`config.mk`:
```
export PLATFORM = ihp-sg13g2
export DESIGN_NAME = id_ex_stage
export DESIGN_NICKNAME = d
export VERILOG_FILES = /design/src/rtl/id_ex_stage.sv
export SDC_FILE = /design/constraint.sdc
export NUM_CORES = 1
export LEC_CHECK = 0
export BUFFER_PORTS_ARGS = -buffer_cell sg13g2_buf_4
export CAP_MARGIN = 10
export CORE_AREA = 30 30 217 294
export CTS_BUF_LIST = sg13g2_buf_2
export CTS_CLUSTER_DIAMETER = 80
export CTS_CLUSTER_SIZE = 6
export DETAILED_ROUTE_END_ITERATION = 16
export DIE_AREA = 0 0 247 324
export HOLD_SLACK_MARGIN = 0.05
export PLACE_DENSITY = 0.69
export SYNTH_ARGS = -nofsm -noshare
export SYNTH_HDL_FRONTEND = slang
export SYNTH_SLANG_ARGS = --single-unit
```
`constraint.sdc`:
```
create_clock -name clk -period 3.6 [get_ports clk]
set_clock_uncertainty 0.2 [all_clocks]
set_input_delay 0.18 -clock clk [delete_from_list [all_inputs] [get_ports clk]]
set_output_delay 0.18 -clock clk [all_outputs]
set_load 0.03 [all_outputs]
```
`src/rtl/id_ex_stage.sv`:
```
// Purpose : decode-to-execute pipeline register with mem/writeback operand forwarding feeding the ALU.
// Latency : decode fields reach execute outputs 1 cycle after the loading edge; forwarding is combinational (0 cycles).
// Backpressure: stall_e holds the register (refreshing operand data from forwarding); flush_e inserts a bubble and beats stall_e.
//
// Ports:
//   clk, rst_n            clock (rising edge) and asynchronous active-low reset
//   stall_e, flush_e      hazard-unit hold / bubble controls
//   *_d                   decoded operands, indices and control from the decode stage
//   alu_result_m, rd_m, reg_write_m   memory-stage producer for forwarding
//   result_w, rd_w, reg_write_w       writeback-stage producer for forwarding
//   src_a_e, src_b_e, alu_control_e   ALU inputs
//   write_data_e          forwarded rs2 (store data)
//   remaining *_e         registered copies for branch resolution, EX/MEM and hazard unit
//   forward_a_e/_b_e      forwarding selects: 00 register file, 10 mem stage, 01 writeback stage

module id_ex_stage #(
    parameter int DATA_WIDTH     = 32,
    parameter int REG_ADDR_WIDTH = 5
) (
    input  logic                      clk,
    input  logic                      rst_n,
    input  logic                      stall_e,
    input  logic                      flush_e,
    input  logic [DATA_WIDTH-1:0]     rd1_d,
    input  logic [DATA_WIDTH-1:0]     rd2_d,
    input  logic [DATA_WIDTH-1:0]     imm_ext_d,
    input  logic [DATA_WIDTH-1:0]     pc_d,
    input  logic [DATA_WIDTH-1:0]     pc_plus4_d,
    input  logic [REG_ADDR_WIDTH-1:0] rs1_d,
    input  logic [REG_ADDR_WIDTH-1:0] rs2_d,
    input  logic [REG_ADDR_WIDTH-1:0] rd_d,
    input  logic [3:0]                alu_control_d,
    input  logic                      alu_src_a_d,
    input  logic                      alu_src_b_d,
    input  logic                      reg_write_d,
    input  logic                      mem_write_d,
    input  logic                      jump_d,
    input  logic                      branch_d,
    input  logic [1:0]                result_src_d,
    input  logic [2:0]                funct3_d,
    input  logic [DATA_WIDTH-1:0]     alu_result_m,
    input  logic [REG_ADDR_WIDTH-1:0] rd_m,
    input  logic                      reg_write_m,
    input  logic [DATA_WIDTH-1:0]     result_w,
    input  logic [REG_ADDR_WIDTH-1:0] rd_w,
    input  logic                      reg_write_w,
    output logic [DATA_WIDTH-1:0]     src_a_e,
    output logic [DATA_WIDTH-1:0]     src_b_e,
    output logic [3:0]                alu_control_e,
    output logic [DATA_WIDTH-1:0]     write_data_e,
    output logic [DATA_WIDTH-1:0]     imm_ext_e,
    output logic [DATA_WIDTH-1:0]     pc_e,
    output logic [DATA_WIDTH-1:0]     pc_plus4_e,
    output logic [REG_ADDR_WIDTH-1:0] rs1_e,
    output logic [REG_ADDR_WIDTH-1:0] rs2_e,
    output logic [REG_ADDR_WIDTH-1:0] rd_e,
    output logic                      reg_write_e,
    output logic                      mem_write_e,
    output logic                      jump_e,
    output logic                      branch_e,
    output logic [1:0]                result_src_e,
    output logic [2:0]                funct3_e,
    output logic [1:0]                forward_a_e,
    output logic [1:0]                forward_b_e
);

    localparam logic [1:0] FWD_REG = 2'b00;
    localparam logic [1:0] FWD_WB  = 2'b01;
    localparam logic [1:0] FWD_MEM = 2'b10;

    // Operand data and operand-source selects are kept internally; only the
    // muxed results leave the block.
    logic [DATA_WIDTH-1:0] rd1_e;
    logic [DATA_WIDTH-1:0] rd2_e;
    logic                  alu_src_a_e;
    logic                  alu_src_b_e;

    logic [DATA_WIDTH-1:0] fwd_a;
    logic [DATA_WIDTH-1:0] fwd_b;

    // ------------------------------------------------------------------
    // Forwarding select. The mem stage holds the younger result, so it is
    // checked first. x0 is hardwired to zero and must never pick up a
    // bypassed value, even if some stage claims to write it.
    // ------------------------------------------------------------------
    always_comb begin
        forward_a_e = FWD_REG;
        if (reg_write_m && (rd_m != '0) && (rd_m == rs1_e)) begin
            forward_a_e = FWD_MEM;
        end else if (reg_write_w && (rd_w != '0) && (rd_w == rs1_e)) begin
            forward_a_e = FWD_WB;
        end
    end

    always_comb begin
        forward_b_e = FWD_REG;
        if (reg_write_m && (rd_m != '0) && (rd_m == rs2_e)) begin
            forward_b_e = FWD_MEM;
        end else if (reg_write_w && (rd_w != '0) && (rd_w == rs2_e)) begin
            forward_b_e = FWD_WB;
        end
    end

    always_comb begin
        fwd_a = rd1_e;
        case (forward_a_e)
            FWD_MEM: fwd_a = alu_result_m;
            FWD_WB:  fwd_a = result_w;
            default: fwd_a = rd1_e;
        endcase
    end

    always_comb begin
        fwd_b = rd2_e;
        case (forward_b_e)
            FWD_MEM: fwd_b = alu_result_m;
            FWD_WB:  fwd_b = result_w;
            default: fwd_b = rd2_e;
        endcase
    end

    // ------------------------------------------------------------------
    // ALU operand muxing. Store data always takes the forwarded rs2, even
    // when the ALU B input is the immediate (address generation).
    // ------------------------------------------------------------------
    always_comb begin
        src_a_e      = alu_src_a_e ? pc_e : fwd_a;
        src_b_e      = alu_src_b_e ? imm_ext_e : fwd_b;
        write_data_e = fwd_b;
    end

    // ------------------------------------------------------------------
    // Pipeline register. Priority: flush > stall > load.
    // During a stall the operand data fields are refreshed with the
    // forwarded values: a producer may retire out of writeback while we
    // wait, and without this its result would be lost (the register file
    // copy we captured at decode is stale).
    // ------------------------------------------------------------------
    always_ff @(posedge clk or negedge rst_n) begin
        if (!rst_n) begin
            rd1_e         <= '0;
            rd2_e         <= '0;
            imm_ext_e     <= '0;
            pc_e          <= '0;
            pc_plus4_e    <= '0;
            rs1_e         <= '0;
            rs2_e         <= '0;
            rd_e          <= '0;
            alu_control_e <= '0;
            alu_src_a_e   <= 1'b0;
            alu_src_b_e   <= 1'b0;
            reg_write_e   <= 1'b0;
            mem_write_e   <= 1'b0;
            jump_e        <= 1'b0;
            branch_e      <= 1'b0;
            result_src_e  <= '0;
            funct3_e      <= '0;
        end else if (flush_e) begin
            // Bubble: an all-zero entry is an add of x0+x0 with no side effects.
            rd1_e         <= '0;
            rd2_e         <= '0;
            imm_ext_e     <= '0;
            pc_e          <= '0;
            pc_plus4_e    <= '0;
            rs1_e         <= '0;
            rs2_e         <= '0;
            rd_e          <= '0;
            alu_control_e <= '0;
            alu_src_a_e   <= 1'b0;
            alu_src_b_e   <= 1'b0;
            reg_write_e   <= 1'b0;
            mem_write_e   <= 1'b0;
            jump_e        <= 1'b0;
            branch_e      <= 1'b0;
            result_src_e  <= '0;
            funct3_e      <= '0;
        end else if (stall_e) begin
            rd1_e <= fwd_a;
            rd2_e <= fwd_b;
        end else begin
            rd1_e         <= rd1_d;
            rd2_e         <= rd2_d;
            imm_ext_e     <= imm_ext_d;
            pc_e          <= pc_d;
            pc_plus4_e    <= pc_plus4_d;
            rs1_e         <= rs1_d;
            rs2_e         <= rs2_d;
            rd_e          <= rd_d;
            alu_control_e <= alu_control_d;
            alu_src_a_e   <= alu_src_a_d;
            alu_src_b_e   <= alu_src_b_d;
            reg_write_e   <= reg_write_d;
            mem_write_e   <= mem_write_d;
            jump_e        <= jump_d;
            branch_e      <= branch_d;
            result_src_e  <= result_src_d;
            funct3_e      <= funct3_d;
        end
    end

endmodule

```
### Yosys cells after proc, flatten, opt, wreduce, memory -nomap -nowiden

Index checks and enable logic that the tools add are counted.
W data, S select, Z words.

| cells by class | value |
|---|---|
| equal/unequal tests | 9 |
| mux-type cells | 42 |
| reduce and logical (&&, ||, !) cells | 8 |

Operator list:

| kind | count |
|---|---|
| $mux W32 | 12 |
| $pmux W32 S2 | 2 |
| $mux W5 | 6 |
| $eq A5 B5 Y1 | 4 |
| $mux W1 | 14 |
| $reduce_bool A5 Y1 | 2 |
| $mux W2 | 4 |
| $mux W4 | 2 |
| $logic_and A1 B1 Y1 | 6 |
| $mux W3 | 2 |
| $eq A2 B1 Y1 const B | 2 |
| $eq A2 B2 Y1 const B | 2 |
| $ne A2 B1 Y1 const B | 1 |

| word-level totals | value |
|---|---|
| register bits after elaboration | 190 |
| output and inout bits | 224 |
| word-level logic and storage cells | 76 |

### Logic depth before layout (Yosys ltp)

| logic depth | value |
|---|---|
| depth in word-level cells | 9 |
| mapped depth | 8 |
| depth with buffers taken out | 6 |

### Worst setup path after synthesis

OpenSTA, ideal clock, no wires.

| timing | value |
|---|---|
| kind | register -> output |
| from | reg rs2_e[3] |
| to | out src_b_e[10] |
| arrival time | 1261 ps |
| required time | 3220 ps |
| slack | 1959 ps |
| stages on the path, launching flop included | 8 |
| path buffers | 2 |
| cells stage by stage | dfrbpq_1 xor2_1 nor3_2 nand3_1 buf_8 buf_16 a221oi_1 o21ai_1 |

| between the ends | value |
|---|---|
| cells in the longest elaborated chain, start to end | 7 |

RTL lines:

| what | line | source |
|---|---|---|
| start, declared | 55 | `output logic [REG_ADDR_WIDTH-1:0] rs2_e,` |
| start signal, assigned | 187 | `rs2_e <= rs2_d;` |
| $eq A5 B5 Y1 | 99 | `end else if (reg_write_w && (rd_w != '0) && (rd_w == rs2_e)) begin` |
| $logic_and A1 B1 Y1 | 99 |  |
| $mux W1 | 99 |  |
| $mux W2 (*) | 97 | `if (reg_write_m && (rd_m != '0) && (rd_m == rs2_e)) begin` |
| $eq A2 B1 Y1 or $eq A2 B2 Y1 (tied branches) | 115 | `case (forward_b_e)` |
| $pmux W32 S2 (*) | 115 |  |
| $mux W32 (*) | 128 | `src_b_e = alu_src_b_e ? imm_ext_e : fwd_b;` |
| end, declared | 48 | `output logic [DATA_WIDTH-1:0] src_b_e,` |

Every way passes the cells marked *; elsewhere a longest branch is shown, timed or not.

### Worst setup path after layout

| timing | value |
|---|---|
| from | reg rs1_e[2] |
| to | out src_a_e[3] |

| between the ends | value |
|---|---|
| cells in the longest elaborated chain, start to end | 7 |

RTL lines:

| what | line | source |
|---|---|---|
| start, declared | 54 | `output logic [REG_ADDR_WIDTH-1:0] rs1_e,` |
| start signal, assigned | 186 | `rs1_e <= rs1_d;` |
| $eq A5 B5 Y1 | 90 | `end else if (reg_write_w && (rd_w != '0) && (rd_w == rs1_e)) begin` |
| $logic_and A1 B1 Y1 | 90 |  |
| $mux W1 | 90 |  |
| $mux W2 (*) | 88 | `if (reg_write_m && (rd_m != '0) && (rd_m == rs1_e)) begin` |
| $eq A2 B1 Y1 or $eq A2 B2 Y1 (tied branches) | 106 | `case (forward_a_e)` |
| $pmux W32 S2 (*) | 106 |  |
| $mux W32 (*) | 127 | `src_a_e = alu_src_a_e ? pc_e : fwd_a;` |
| end, declared | 47 | `output logic [DATA_WIDTH-1:0] src_a_e,` |

Marks and branches as above.

==> metrics.yaml <==
worst_setup_path:
  crit_arrival_ns: 2.66
  crit_path_start_kind: "register"
  r2r-start: "rs1_e[2]"
  r2r_slack_ns: 0.91
  crit_type: "register to output port"
  end_kind: "output port"
  endpoint: "src_a_e[3]"
  worstReg2RegEnd: "rd1_e[3]"
  cp_max_fo: 8
  crit_required_ns: 3.22
  reg2reg_depth: 8
  cp-startpoint: "rs1_e[2]"
sta:
  period_share_pct: 84.5
  maxSlewHeadroom_pct: 71.3
  drv_slew: 0
  drv_fanout: 1
  whs_ns: 0.121
  tightest_slew_ns: 0.720
  finalCriticalPeriod_ns: 3.04
  rsz0062_at_grt: "false"
  hold_viol_final: 0
  finalSetupTns_ns: 0
  setup_viol: 0
  max_freq_mhz: 329
logic_synthesis:
  syn-num-nets: 1545
  synth_top_area_cell: "dfrbpq_1"
  ys_warn_count: 1
  ys_types: 30
  synth-seq-cells: 190
  synthCells: 1275
  ys_seq_area_share_pct: 48.2
  synth.top_cell.area_share_pct: 48.2
  synth_area_um2: 19300
  synthTopCellsByArea: "dfrbpq_1 48%, o21ai_1 12%, nand2_1 9.7%, a21oi_1 7.5%, nand2b_1 5.9%"
  synth.avg_cell_area_um2: 15.1
power:
  p_int_mw: 3.95
  p_per_area_nw_per_um2: 147
  vdd.ir_drop.worst_mv: 1.92
  pwr-share-comb_pct: 25.9
  swShare_pct: 23.0
  p_seq_share_pct: 58.7
  p_clk_share_pct: 15.4
  p_leak_nw: 1270
  power_mw: 5.13
  p_switching_mw: 1.18
routing:
  drt_first_pass_iters: 4
  routed_wl_mm: 88.6
  wl_metal2_mm: 43.4
  drc: 0
  ant_nets: 0
  vias_per_cell: 6.31
  wl_metal3_mm: 37.2
  via_count: 14991
  wl_metal4_mm: 7.83
  wire_per_inst_um: 37.3
  first_iter_violations: 1470
clocking:
  clockBufferDepth: 3
  cts-root-buf: "buf_2"
  cts-buffers-inserted: 49
  htreeDepth: 5
  cts_setup_buffers: 0
  path_clk_slew_ns: 0.07
  cts_resized: 0
  clock_sinks: 190
  clk_latency_ns: 0.48
  cts_tree: "done"
min_path:
  hp-class: "register to register"
  min_path_cells: 2
layout:
  nets: 2646
  final_common_cell: "buf_4"
  mostFrequentLayoutCells: "493 x buf_4, 489 x dlygate4sd3_1, 258 x nand2_1"
  area_growth_pct: 81.2
  drive_gt1_share_pct: 23.6
  final_cells: 2376
  design_area_um2: 35000
  antennaDiodeCount: 0
floorplanning:
  die_h_um: 324
  die-area_um2: 80000
  n_tap_cell: 0
  die_w_um: 247
  core-area_um2: 48700
  initial_core_util_pct: 39.6
  ios: 494
  rows: 69
global_routing:
  grt_use_total_pct: 13.2
  grt_pass1_vias: 14108
  antenna_found_initial: 0
  grt_max_degree: 17
  grt_pass1_wl_mm: 117
  overflow: 0
placed_design:
  placedCellCount: 1836
  placed_area_um2: 26500
  dp_hpwl_mm: 61.1
  place_congestion: 0.623
  port_buffers: 493
run_status:
  violations: "fanout limit"
  status: "complete, but fails checks"
job:
  maxCapViolations: 0
-- cell families (layout without fill, tap and decap cells) --
kind of cell,Yosys count,in the layout,share of synthesized area (%)
compound gates,482,482,24.6
simple gates,433,433,18.3
flops,190,190,48.2
buf+inv,152,1253,7.57
xor+xnor,18,18,1.35
-- critical path: stages, from the launching register on --
cell	delay, ns
dfrbpq_1	0.24
xor2_1	0.13
nor3_2	0.12
nand4_1	0.61
buf_1	0.26
buf_1	0.19
a221oi_1	0.32
o21ai_1	0.19
buf_4	0.14
-- flip-flops by register name, summed over array words and instances (netlist names), 2 cells and up --
signal,count
alu_control_e,4
funct3_e,3
imm_ext_e,32
pc_e,32
pc_plus4_e,32
rd1_e,32
rd2_e,32
rd_e,5
result_src_e,2
rs1_e,5
rs2_e,5
-- per-layer routing --
| metal | GRT usage [%] | up-vias | share of wire, % |
|---|---|---|---|
| Metal2 | 33.0 | 7329 | 49 |
| Metal4 | 0.946 | 10 | 8.8 |
| Metal5 | 0 | - | 0.14 |
| Metal3 | 20.0 | 918 | 42 |
| Metal1 | - | 6734 | - |
-- what timing repair did --
item / in CTS / in global routing
hold buffers: 378 / 111
endpoints found under the setup margin: 0 / 0
endpoints found under the hold margin: 208 / 81
-- through the flow --
stage / setup WS (ns) / utilization [%]
after global placement: 1.24 / 54.5
after CTS: 0.725 / 68.1
after detailed placement: 1.19 / 54.5
after floorplan: 1.96 / -
after global routing: 0.386 / 71.8
final: 0.557 / 71.8
-- layout make-up --
class | instances | area [um^2]
repair buffers | 1163 | 16500
fillers | 2010 | 13700
flip-flops and latches | 190 | 9310
multi-input cells | 933 | 8520
clock buffers | 49 | 445
inverters | 39 | 220
clock inverters | 2 | 10.9
-- power groups by stage --
| stage | registers (mW) | clock network, mW | logic [mW] |
|---|---|---|---|
| detailed placement | 3.06 | 0 | 0.938 |
| floorplan | 3.11 | 0 | 0.356 |
| CTS | 3.01 | 0.777 | 1.20 |
| global placement | 3.06 | 0 | 0.929 |
| finish | 3.01 | 0.790 | 1.33 |
| global route | 3.01 | 0.869 | 1.39 |
-- cell usage after synthesis --
master / count
buf_4: 6
a21oi_1: 159
inv_4: 1
o21ai_1: 256
inv_2: 1
nor2_1: 4
nand2b_1: 126
a221oi_1: 66
buf_16: 3
nand2_1: 258
and3_1: 1
a21oi_2: 1
buf_1: 61
dlygate4sd2_1: 10
and4_1: 2
nand4_1: 1
buf_2: 24
nor4_2: 2
xor2_1: 10
nor2b_1: 1
nor3_2: 2
xnor2_1: 8
nand2_2: 1
and2_2: 8
inv_1: 37
and2_1: 24
or2_1: 2
nand3_1: 1
buf_8: 9
dfrbpq_1: 190
-- worst min path at each step --
stage / slack, ns / from / end
after global routing: 0.05 / alu_result_m[13] / rd1_e[13]
after global placement: 0.09 / pc_plus4_e[23] / pc_plus4_e[23]
after floorplan: 0.08 / rst_n / alu_control_e[0]
after CTS: -0.34 / rd_d[0] / rd_e[0]
after detailed placement: 0.09 / pc_plus4_e[27] / pc_plus4_e[27]
final: 0.12 / reg_write_e / reg_write_e
Power figures use the tool's default switching activity.
